==> src/rtl/shift_xfer_ctrl_pkg.sv <==
// Shared types for the serial shift-transfer controller: FSM state encoding
// and a counter-width helper that stays legal for a divide-by-one setting.
package shift_xfer_ctrl_pkg;

  typedef enum logic [1:0] {
    S_IDLE  = 2'd0,
    S_SHIFT = 2'd1,
    S_DONE  = 2'd2
  } state_t;

  // $clog2(1) is 0, which cannot size a vector; clamp to one bit.
  function automatic int unsigned cnt_width(input int unsigned n);
    return (n > 1) ? $clog2(n) : 1;
  endfunction

endpackage

==> src/rtl/shift_reg_pload.sv <==
// Right-shifting register with parallel load; serial data enters at the MSB
// and leaves from bit 0. Load has priority over shift.
module shift_reg_pload #(
  parameter int WIDTH = 8
) (
  input  logic             clk,
  input  logic             rst,
  input  logic             load,
  input  logic [WIDTH-1:0] d,
  input  logic             shift,
  input  logic             sin,
  output logic [WIDTH-1:0] q,
  output logic             so
);

  always_ff @(posedge clk) begin
    if (!rst) begin
      q <= '0;
    end else if (load) begin
      q <= d;
    end else if (shift) begin
      q <= {sin, q[WIDTH-1:1]};
    end
  end

  assign so = q[0];

endmodule

==> src/rtl/shift_xfer_ctrl.sv <==
// Sequencer for one parallel-in / serial-shift / parallel-out transfer through
// shift_reg_pload, with a held rx buffer and a sticky overrun flag.
//
//   state   | meaning
//   S_IDLE  | ready for a new word; accept loads the shift register
//   S_SHIFT | one shift every DIV cycles until WIDTH shifts are done
//   S_DONE  | one cycle: copy shift register into the rx buffer
module shift_xfer_ctrl
  import shift_xfer_ctrl_pkg::*;
#(
  parameter int WIDTH = 8,
  parameter int DIV   = 1
) (
  input  logic             clk,
  input  logic             rst,
  input  logic [WIDTH-1:0] tx_data,
  input  logic             tx_valid,
  output logic             tx_ready,
  input  logic             sin,
  output logic             so,
  output logic             shift_en,
  output logic             busy,
  output logic [WIDTH-1:0] rx_data,
  output logic             rx_valid,
  input  logic             rx_ready,
  output logic             overrun
);

  localparam int BIT_W = $clog2(WIDTH + 1);
  localparam int DIV_W = cnt_width(DIV);

  state_t           state;
  state_t           state_nxt;
  logic [DIV_W-1:0] divcnt;
  logic [BIT_W-1:0] bitcnt;
  logic [WIDTH-1:0] shreg_q;
  logic             load;
  logic             last_shift;

  always_ff @(posedge clk) begin
    if (!rst) begin
      state <= S_IDLE;
    end else begin
      state <= state_nxt;
    end
  end

  always_comb begin
    state_nxt = state;
    case (state)
      S_IDLE:  if (load) state_nxt = S_SHIFT;
      S_SHIFT: if (last_shift) state_nxt = S_DONE;
      S_DONE:  state_nxt = S_IDLE;
      default: state_nxt = S_IDLE;
    endcase
  end

  always_comb begin
    tx_ready = 1'b0;
    busy     = 1'b0;
    shift_en = 1'b0;
    case (state)
      S_IDLE:  tx_ready = 1'b1;
      S_SHIFT: begin
        busy     = 1'b1;
        shift_en = (divcnt == DIV_W'(DIV - 1));
      end
      S_DONE:  busy = 1'b1;
      default: ;
    endcase
  end

  assign load       = tx_valid && tx_ready;
  assign last_shift = shift_en && (bitcnt == BIT_W'(WIDTH - 1));

  always_ff @(posedge clk) begin
    if (!rst) begin
      divcnt <= '0;
      bitcnt <= '0;
    end else if (load) begin
      divcnt <= '0;
      bitcnt <= '0;
    end else if (state == S_SHIFT) begin
      if (shift_en) begin
        divcnt <= '0;
        bitcnt <= bitcnt + BIT_W'(1);
      end else begin
        divcnt <= divcnt + DIV_W'(1);
      end
    end
  end

  // A capture in S_DONE takes precedence over a same-edge consume.
  always_ff @(posedge clk) begin
    if (!rst) begin
      rx_data  <= '0;
      rx_valid <= 1'b0;
      overrun  <= 1'b0;
    end else if (state == S_DONE) begin
      rx_data  <= shreg_q;
      rx_valid <= 1'b1;
      if (rx_valid && !rx_ready) overrun <= 1'b1;
    end else if (rx_ready) begin
      rx_valid <= 1'b0;
    end
  end

  shift_reg_pload #(.WIDTH(WIDTH)) u_shreg (
    .clk   (clk),
    .rst   (rst),
    .load  (load),
    .d     (tx_data),
    .shift (shift_en),
    .sin   (sin),
    .q     (shreg_q),
    .so    (so)
  );

endmodule
==> config.mk <==
export PLATFORM = ihp-sg13g2
export DESIGN_NAME = shift_xfer_ctrl
export DESIGN_NICKNAME = d
export VERILOG_FILES = /design/src/rtl/shift_xfer_ctrl_pkg.sv /design/src/rtl/shift_reg_pload.sv /design/src/rtl/shift_xfer_ctrl.sv
export SDC_FILE = /design/constraint.sdc
export NUM_CORES = 1
export LEC_CHECK = 0
export ABC_AREA = 1
export CAP_MARGIN = 20
export CORE_AREA = 35 35 98 101
export CTS_CLUSTER_SIZE = 6
export DETAILED_ROUTE_END_ITERATION = 8
export DIE_AREA = 0 0 133 136
export DONT_BUFFER_PORTS = 1
export PLACE_DENSITY_LB_ADDON = 0.3
export SYNTH_ARGS = -nofsm -noshare
export SYNTH_HDL_FRONTEND = slang
export SYNTH_SLANG_ARGS = --single-unit
==> constraint.sdc <==
create_clock -name clk -period 0.9 [get_ports clk]
set_input_delay 0.045 -clock clk [delete_from_list [all_inputs] [get_ports clk]]
set_output_delay 0.045 -clock clk [all_outputs]
set_load 0.02 [all_outputs]
==> results of run 1 <==
## worst max path at each step
stage	start	endpoint	slack, ns	depth (start not counted)
after floorplan	state[0]	u_shreg.q[3]	-0.005	7
after global placement	state[0]	u_shreg.q[3]	0.05	8
after detailed placement	state[1]	u_shreg.q[6]	0.03	6
after CTS	state[1]	u_shreg.q[3]	0.005	6
after global routing	state[0]	u_shreg.q[0]	-0.08	7
final	state[0]	u_shreg.q[0]	-0.01	7
## flip-flops by register name, indices dropped and copies added (netlist names)
register / count
rx_valid: 1
bitcnt: 4
u_shreg.q: 8
state: 2
overrun: 1
divcnt: 1
rx_data: 8
## routing by layer
metal   wire, um  part of all wire (%)
Metal2      2600                    59
Metal3      1650                    38
Metal4       126                   2.9
Metal5         0                     0
## synthesized netlist by cell type
library cell / instances
inv_4: 1
nor2b_2: 1
a21oi_1: 20
buf_2: 1
nand2_1: 22
nand3_1: 5
o21ai_1: 11
nand2b_1: 4
nand2_2: 2
nor2b_1: 5
nor3_2: 2
buf_1: 2
nor2_1: 12
nor2_2: 2
tiehi: 1
dfrbpq_1: 25
nor3_1: 4
inv_1: 16
inv_2: 1
## through the flow
stage	instance area, sq um	hold WS, ns	instances	worst slack, ns
2_1_floorplan	2320	0.176	161	-0.00482
4_1_cts	2510	0.00000387	178	0.00547
5_1_grt	2670	0.0385	187	-0.0795
6_report	2670	0.0353	187	-0.0140
3_3_place_gp	2400	0.147	168	0.0533
3_5_place_dp	2400	0.149	168	0.0313
## cell families (layout without fill, tap and decap cells)
group | after synthesis | count (layout) | share of synthesized area (%)
compound gates | 31 | 31 | 13.1
buf+inv | 21 | 47 | 6.02
flops | 25 | 25 | 57.2
other cells | 1 | 25 | 0.339
simple gates | 59 | 59 | 23.3
## cell usage in the layout (no fill, tap or decap), drive strengths merged
master       Yosys  final
a21oi           20     20
buf              3     22
dfrbpq          25     25
dlygate4sd3      0      4
inv             18     21
nand2           24     24
nand2b           4      4
nand3            5      5
nor2            14     14
nor2b            6      6
nor3             6      6
o21ai           11     11
tiehi            1     25
## cell type report
| cell class | count | area (sq um) | share of cell area (%) |
|---|---|---|---|
| sequential | 25 | 1230 | 46.0 |
| tie | 25 | 181 | 6.79 |
| multi-input combinational | 90 | 809 | 30.3 |
| inverter | 18 | 118 | 4.41 |
| timing repair buffer | 21 | 274 | 10.3 |
| clock buffer | 5 | 45.4 | 1.70 |
| clock inverter | 3 | 16.3 | 0.611 |
## critical path, stage by stage (launching register included)
cell	delay [ns]
dfrbpq_2	0.22
nor2_2	0.07
nand2_2	0.12
buf_8	0.11
buf_8	0.07
nor2b_1	0.06
a21oi_1	0.05
a21oi_1	0.08
## power by group
part	switching (W)	internal, W
logic	0.000113	0.0000891
clock network	0.000229	0.000122
registers	0.0000192	0.00153
total	0.000361	0.00174
## what timing repair did
| action | CTS | global route |
|---|---|---|
| hold endpoints to repair | 15 | 1 |
| setup buffers | 0 | 6 |
| gates cloned | 0 | 0 |
| hold buffers | 3 | 1 |
| gates resized for setup | 5 | 16 |
| endpoints found under the setup margin | 3 | 13 |
| pin swaps | 0 | 9 |
==> summary.md, run 1 <==
| Metric | Value |
|---|---|
| Port Buffers | `0` |
| Crit path capture type | `flop` |
| Min cycle time layout | `a little over 0.9 ns` |
| Fin. Hold Viols | `0` |
| Metal2 usage | `under 10%` |
| Setup repair after global routing missed its margin | `true` |
| Initial antenna violation count | `0` |
| Seq/Total Area, Yosys | `a little under three fifths` |
| Critical path required time | `just under 1 ns` |
| PwrDens | `a little under 800 mW/mm^2` |
| Fraction of layout cells with a size suffix above 1 | `17.6%` |
| Total CTS buffers | `5` |
| Antenna fix cells | `0` |
| Largest fanout on the critical path | `6` |
| Hold_sp | `tx_data[2]` |
| Leak Pwr | `85.2 nW` |
| Startpoint types | `flop` |
| Final Util | `between 70% and 80%` |
| Global-route wire length before repair | `between 6 and 7 mm` |
| Worst IR drop on VDD | `around 4.3 mV` |
| Clk buf depth | `2` |
| Die ar. | `0.0181 sq mm` |
| Detailed placer's ending HPWL | `between 3 and 4 mm` |
| Number of global-route vias before repair | `between 900 and 1k` |
| Total Wirelength | `between 4 and 5 mm` |
| Remaining DRCs | `0` |
| Hold path endpoint | `u_shreg.q[2]` |
| Final ANT Viol Nets | `0` |
| Final Net Count | `199` |
| Yosys warnings | `1` |
| Worst Skew | `between 0.01 and 0.015 ns` |
| CORE AREA | `~0.0038 sq mm` |
| Initial detailed-routing violation count | `55` |
| Gr busiest metal | `Metal2` |
| Post-synth top area share | `between 50% and 60%` |
| Die Span Y | `about 140 um` |
| TritonRoute pass-1 iters | `4` |
| Hold Path Cell Cnt | `3` |
| DR vias | `roughly 1.0k` |
| Pins over their fanout limit | `0` |
| Syn Area/Cell | `roughly 16 sq um` |
| Pins Over Slew Limit | `0` |
| Worst-Skew Late Latency | `roughly 0.2 ns` |
| HP Class | `in -> reg` |
| Layout area overhead | `24.8%` |
| Die Width | `about 130 um` |
| Post-synthesis cell area | `approximately 0.0021 sq mm` |
| Root Buffer | `buf_2` |
| Final worst slack | `-0.0140 ns` |
| Achievable clock frequency | `approximately 1100 MHz` |
| CTS sink count | `25` |
| Count of cell types in the netlist | `19` |
| Worst EP arrival | `slightly below 1 ns` |
| Congestion Overflow GR | `0` |
| Setup_tns | `-0.0140 ns` |
| Setup violators final | `1` |
| Worst-margin pin slew | `around 0.17 ns` |
| Wire per inst | `about 23 um` |
| Maxcap violations | `0` |
| Pin count of the biggest net entering global routing | `13` |
| RR Startpoint | `state[0]` |
| Reg2reg end | `u_shreg.q[0]` |
| Tap cell count | `0` |
| Relative slew slack | `93.2%` |
| All-layer global routing usage | `3.23%` |
| Failing checks | `setup timing` |
| Average vias per placed instance | `between 5 and 6` |
| Io pins | `27` |
| Status | `finished, violations left` |
| Gate count after technology mapping | `137` |
| Metal4 usage | `0%` |
| Reg2reg path depth | `7` |
| Tot Pwr | `0.00210 W` |
| GPL Wtd Cong | `roughly 0.46` |
| Fin crit share | `102%` |
| FF+latch count, synth | `25` |
| Metal3 Usage GRT | `roughly 4.4%` |
| CP Class | `reg -> reg` |
| Fillers | `between 150 and 200` |
| Initial core utilization | `between 50 and 60%` |
| Reg2Reg Setup Slack | `-0.01 ns` |
| CTS tree | `built` |
| Yosys top cell by area | `dfrbpq_1` |
| Synth top area cells | `dfrbpq_1, a21oi_1, nand2_1, o21ai_1, inv_1` |
| Clk slew on worst S/H paths | `around 0.080 ns` |
| Num rows | `16` |
| H-tree depth | `2` |
Power figures use the tool's default switching activity.
==> run 2: changes to the inputs <==
CORE_AREA = 22 22 85 88   (was 35 35 98 101)
DIE_AREA = 0 0 107 110   (was 0 0 133 136)
==> run 2 against run 1 <==
The run now ends clean. Non-clock buffer count shrank 6. Maximum frequency grew 9.4%. Die area shrank 35%. Critical path depth shrank 3. Critical path type is now reg -> out. Critical endpoint is now shift_en. Highest routed layer unchanged.
==> summary.md, run 2 (synthesis gave the netlist of run 1 again) <==
| Metric | Value |
|---|---|
| Status | `complete, no violations` |
| Layout area overhead | `18.4%` |
| Relative slew slack | `93.0% (-0.19 points)` |
| Crit path capture type | `output port` |
| HP Class | `in -> reg` |
| TritonRoute pass-1 iters | `4 (unchanged)` |
| Clk buf depth | `2 (unchanged)` |
| Tot Pwr | `0.00206 W (-1.8%)` |
| Achievable clock frequency | `1200 MHz (+9.4%)` |
| Fin. Hold Viols | `0 (unchanged)` |
| Non-Filler Instances | `181 (-3.2%)` |
| GPL Wtd Cong | `0.487 (+6.2%)` |
| Metal3 WL post-DR | `1.49 mm (-9.5%)` |
| Congestion Overflow GR | `0 (unchanged)` |
| Die Span Y | `110 um (-19%)` |
| Startpoint types | `flop` |
| Initial detailed-routing violation count | `60 (+9.1%)` |
| H-tree depth | `2 (unchanged)` |
| Setup violators final | `0 (-1)` |
| Port Buffers | `0 (unchanged)` |
| Die ar. | `0.0118 sq mm (-35%)` |
| Worst Skew | `0.00810 ns (-0.00473 ns)` |
| Detailed placer's ending HPWL | `2.93 mm (-13%)` |
| Final Net Count | `193 (-3.0%)` |
| Io pins | `27 (unchanged)` |
| Critical path required time | `0.85 ns (-0.13 ns)` |
| Seq pwr share | `75.1% (+1.4 points)` |
| Initial antenna violation count | `0 (unchanged)` |
| Total CTS buffers | `5 (unchanged)` |
| CTS sink count | `25 (unchanged)` |
| Total Wirelength | `3.71 mm (-15%)` |
| Pins over their fanout limit | `0 (unchanged)` |
| Largest fanout on the critical path | `8 (+2)` |
| Max Used Layer | `Metal4` |
| Top flop regs | `rx_data: 8 flops, u_shreg.q: 8 flops, bitcnt: 4 flops` |
| Metal2 WL | `2.15 mm (-17%)` |
| Antenna fix cells | `0 (unchanged)` |
| Root Buffer | `buf_2` |
| Internal power | `0.00172 W (-1.4%)` |
| Setup repair after global routing missed its margin | `false` |
| Worst EP arrival | `0.79 ns (-0.20 ns)` |
| WL Metal4 | `65 um (-48%)` |
| PwrDens | `814 mW/mm^2 (+3.5%)` |
| Remaining DRCs | `0 (unchanged)` |
| Number of global-route vias before repair | `905 (+0.11%)` |
| CP Class | `reg -> out` |
| Most frequent cells in the layout | `tiehi, dfrbpq_1, nand2_1` |
| Final ANT Viol Nets | `0 (unchanged)` |
| Num rows | `17 (+1)` |
| Tap cell count | `0 (unchanged)` |
| CTS tree | `built` |
| Fraction of layout cells with a size suffix above 1 | `14.4% (-3.3 points)` |
| Clk slew on worst S/H paths | `0.08 ns (about the same)` |
| Placed instance count | `167 (-0.60%)` |
| Pin count of the biggest net entering global routing | `12 (-1)` |
| Initial core utilization | `53.0% (-3.3 points)` |
| Clock power frac | `16.9% (+0.2 points)` |
| Global-route wire length before repair | `5.82 mm (-7.7%)` |
| Most common cell after layout, fill and taps aside | `tiehi` |
| DP Worst Slack | `0.0367 ns (+0.00546 ns)` |
| Pins Over Slew Limit | `0 (unchanged)` |
| Sw Pwr | `0.000346 W (-4.1%)` |
| Switching share of power | `16.8% (-0.39 points)` |
| All-layer global routing usage | `4.70% (+1.5 points)` |
| Average vias per placed instance | `5.07 (-5.2%)` |
| Fin crit share | `92.8% (-8.8 points)` |
| Comb pwr share | `8.0% (-1.6 points)` |
| Min cycle time layout | `0.835 ns (-0.0788 ns)` |
| Worst hold slack | `0.0233 ns (-0.0121 ns)` |
| Worst-margin pin slew | `0.175 ns (+0.00469 ns)` |
| Worst IR drop on VDD | `7.64 mV (+79%)` |
| DR vias | `918 (-8.2%)` |
| Leak Pwr | `105 nW (+24%)` |
| Final worst slack | `0.0648 ns (+0.0788 ns)` |
| Worst-Skew Late Latency | `0.21 ns (about the same)` |
| Maxcap violations | `0 (unchanged)` |
| Setup_tns | `0 ns (+0.0140 ns)` |
| Die Width | `107 um (-20%)` |
| CORE AREA | `0.00404 sq mm (+6.3%)` |
| Wire per inst | `20.5 um (-13%)` |
==> run 2: changes by cell type in the layout (fill, tap and decap cells not counted), moves of 2 or more <==
cell / delta
buf_1: -2
buf_2: +2
buf_4: -2
buf_8: -3
nor2_1: +2
nor2_2: -2
==> run 2: per-layer routing <==
metal	GRT usage, %	vias up
Metal1	-	518
Metal5	0	-
Metal2	13.1	384
Metal3	6.43	16
Metal4	0	0
==> run 2: worst paths after layout <==
path	start	to	slack [ns]	depth (start not counted)
setup reg to reg	state[1]	u_shreg.q[3]	0.07	6
hold reg to reg	u_shreg.q[2]	u_shreg.q[2]	0.31	2
hold / removal	tx_data[1]	u_shreg.q[1]	0.02	3
setup / recovery	state[0]	shift_en	0.06	4
==> run 2: through the flow <==
step	utilization [%]	area [sq um]
floorplan	-	2320
global placement	58.9	2380
detailed placement	58.9	2380
CTS	61.7	2490
global route	62.7	2530
finish	62.7	2530
==> run 2: power groups by stage <==
stage / registers (W) / logic, W / clock network [W]
global placement: 0.00158 / 0.000137 / 0
CTS: 0.00155 / 0.000153 / 0.000365
finish: 0.00155 / 0.000165 / 0.000349
global route: 0.00155 / 0.000185 / 0.000396
detailed placement: 0.00158 / 0.000141 / 0
floorplan: 0.00157 / 0.000109 / 0
==> run 2: timing repair <==
item | CTS | global route
setup buffers | 0 | 2
setup endpoints to repair | 0 | 15
hold buffers | 3 | 0
hold endpoints to repair | 15 | 0
gates resized for setup | 0 | 8
==> run 2: final cells by class <==
cell class | instances | area, sq um
multi-input combinational | 90 | 797
sequential | 25 | 1230
inverter | 18 | 105
timing repair buffer | 15 | 161
clock buffer | 5 | 45.4
tie | 25 | 181
fill | 208 | 1510
clock inverter | 3 | 16.3
==> run 2: worst max-delay path, cell delays in order (launching register included) <==
cell      delay, ns
dfrbpq_2       0.22
inv_4          0.03
nor3_2         0.09
buf_8          0.11
buf_1          0.13
==> run 3: changes to the inputs <==
clock period = 0.8 ns   (was 0.9 ns; I/O delays follow)
==> run 3 against run 2 <==
The flow now finishes with violations (setup timing). Via count grew 25%. Critical path depth up 5. Final cell count grew 13%. Hold slack got worse by 0.0074 ns. Power increased by 21%. Global-route usage grew 0.42 points. Sequential cell count unchanged. Clock power increased by 18%.
==> summary.md, run 3 (synthesis gave the netlist of run 1 again) <==
| Metric | Value |
|---|---|
| Status | `finished, violations left` |
| Failing checks | `setup timing` |
| Average vias per placed instance | `5.61 (+11%)` |
| Wire per inst | `23.8 um (+16%)` |
| Tot Pwr | `0.00250 W (+21%)` |
| Achievable clock frequency | `around 1000 MHz` |
| H-tree depth | `2 (unchanged)` |
| Die ar. | `0.0118 sq mm (unchanged)` |
| Fin. Hold Viols | `0 (unchanged)` |
| Most frequent cells in the layout | `tiehi, dfrbpq_1, inv_1` |
| Multi-input gate area | `898 sq um (+13%)` |
| Final Util | `75.6% (+13 points)` |
| Placed instance count | `173 (+3.6%)` |
| Reg2reg end | `u_shreg.q[7]` |
| CTS tree | `built` |
| Fin crit share | `124%` |
| Hold Path Cell Cnt | `3 (unchanged)` |
| Sw Pwr | `0.000465 W (+34%)` |
| Worst-margin pin slew | `0.206 ns (+0.0318 ns)` |
| Worst Skew | `0.0152 ns (+0.00709 ns)` |
| Startpoint types | `flop` |
| Root Buffer | `buf_2` |
| Total Wirelength | `4.86 mm (+31%)` |
| Maxcap violations | `0 (unchanged)` |
| Register area | `0.00123 sq mm (unchanged)` |
| Global-route wire length before repair | `6.31 mm (+8.5%)` |
| Remaining DRCs | `0 (unchanged)` |
| Metal3 WL post-DR | `1.95 mm (+31%)` |
| Worst EP arrival | `1.11 ns (+0.32 ns)` |
| Setup_tns | `-2.83 ns (-2.83 ns)` |
| Pins Over Slew Limit | `0 (unchanged)` |
| RR Startpoint | `state[0]` |
| All-layer global routing usage | `5.12% (+0.42 points)` |
| Clock power frac | `16.5% (-0.4 points)` |
| Worst hold slack | `0.0159 ns (-0.00743 ns)` |
| HP Class | `in -> reg` |
| Clk buf depth | `2 (unchanged)` |
| Hold_sp | `tx_data[2]` |
| Fraction of layout cells with a size suffix above 1 | `31.4% (+17 points)` |
| Detailed placer's ending HPWL | `3.08 mm (+5.0%)` |
| Crit path capture type | `flop` |
| Congestion Overflow GR | `0 (unchanged)` |
| Relative slew slack | `91.8% (-1.3 points)` |
| Port Buffers | `0 (unchanged)` |
| Seq pwr share | `69.7% (-5.4 points)` |
| Min cycle time layout | `between 0.9 and 1 ns` |
| Worst IR drop on VDD | `11.5 mV (+50%)` |
| Die Width | `107 um (unchanged)` |
| PwrDens | `819 mW/mm^2 (+0.65%)` |
| Leak Pwr | `85.3 nW (-19%)` |
| Layout area overhead | `42.6%` |
| Setup violators final | `26 (+26)` |
| Total CTS buffers | `5 (unchanged)` |
| CORE AREA | `0.00404 sq mm (unchanged)` |
| Max Used Layer | `Metal4` |
| CP Class | `reg -> reg` |
| Reg2reg path depth | `9 (+3)` |
| Reg2Reg Setup Slack | `-0.20 ns (-0.27 ns)` |
| CTS sink count | `25 (unchanged)` |
| Comb pwr share | `13.8% (+5.8 points)` |
| TritonRoute pass-1 iters | `4 (unchanged)` |
| Final ANT Viol Nets | `0 (unchanged)` |
| Initial core utilization | `53.0% (unchanged)` |
| Setup repair after global routing missed its margin | `true` |
| Io pins | `27 (unchanged)` |
| Fillers | `168 (-19%)` |
| Metal2 WL | `2.73 mm (+27%)` |
| GPL Wtd Cong | `0.491 (+0.80%)` |
| Non-Filler Instances | `204 (+13%)` |
| Number of global-route vias before repair | `981 (+8.4%)` |
| Critical path required time | `0.91 ns (+0.06 ns)` |
| Initial detailed-routing violation count | `114 (+90%)` |
| Largest fanout on the critical path | `5 (-3)` |
| Most common cell after layout, fill and taps aside | `tiehi` |
| Hold path endpoint | `u_shreg.q[2]` |
| Final Net Count | `216 (+12%)` |
| Internal power | `0.00204 W (+19%)` |
| Tap cell count | `0 (unchanged)` |
| WL Metal4 | `175 um (+170%)` |
| Final worst slack | `-0.195 ns (-0.260 ns)` |
| Initial antenna violation count | `0 (unchanged)` |
| Top flop regs | `rx_data: 8 flops, u_shreg.q: 8 flops, bitcnt: 4 flops` |
| Pin count of the biggest net entering global routing | `12 (unchanged)` |
| Die Span Y | `110 um (unchanged)` |
| Switching share of power | `18.6% (+1.8 points)` |
| Num rows | `17 (unchanged)` |
| Antenna fix cells | `0 (unchanged)` |
| DR vias | `1145 (+25%)` |
| Clk slew on worst S/H paths | `0.08 ns (about the same)` |
| Pins over their fanout limit | `0 (unchanged)` |
| Worst-Skew Late Latency | `0.22 ns (about the same)` |
## run 3: layer usage
layer	vias up	track usage (%)
Metal2	542	13.8
Metal1	567	-
Metal5	-	0
Metal3	36	7.42
Metal4	0	0
## run 3: worst max path at each step
stage	start	end	slack [ns]	depth (start not counted)
2_1_floorplan	state[0]	u_shreg.q[3]	-0.10	7
3_3_place_gp	state[1]	rx_data[1]	-0.02	5
3_5_place_dp	state[0]	bitcnt[2]	-0.05	7
4_1_cts	state[0]	u_shreg.q[5]	-0.09	7
5_1_grt	state[0]	u_shreg.q[7]	-0.28	8
6_report	state[0]	u_shreg.q[7]	-0.20	9
## run 3: critical path: stages, from the launching register on
cell	delay, ns
dfrbpq_2	0.22
buf_8	0.08
inv_8	0.02
nor3_2	0.12
buf_8	0.11
buf_8	0.07
nor2_2	0.05
buf_2	0.10
nor3_2	0.07
nor2_1	0.06
## run 3: area by class of cell
| class | count | area share [%] |
|---|---|---|
| Sequential cell | 25 | 40.2 |
| Multi-Input combinational cell | 90 | 29.4 |
| Timing Repair Buffer | 38 | 18.5 |
| Tie cell | 25 | 5.94 |
| Inverter | 18 | 3.92 |
| Clock buffer | 5 | 1.49 |
| Clock inverter | 3 | 0.535 |
## run 3: what timing repair did
item                                   4_1_cts  5_1_grt
setup buffers                                4       14
setup endpoints to repair                   25       26
endpoints found under the hold margin       17        0
resized for setup                           16       41
pin swaps                                    5        7
hold buffers                                 4        0
## run 3: through the flow
stage / setup slack [ns] / instance area (sq um)
final: -0.195 / 3050
after global routing: -0.277 / 3050
after CTS: -0.0881 / 2690
after detailed placement: -0.0478 / 2430
after global placement: -0.0216 / 2430
after floorplan: -0.105 / 2320
## run 3: power groups by stage
stage,clock network (W),registers [W],logic [W]
2_1_floorplan,0,0.00177,0.000122
3_3_place_gp,0,0.00178,0.000160
3_5_place_dp,0,0.00178,0.000165
4_1_cts,0.000416,0.00174,0.000223
5_1_grt,0.000469,0.00174,0.000369
6_report,0.000412,0.00174,0.000345
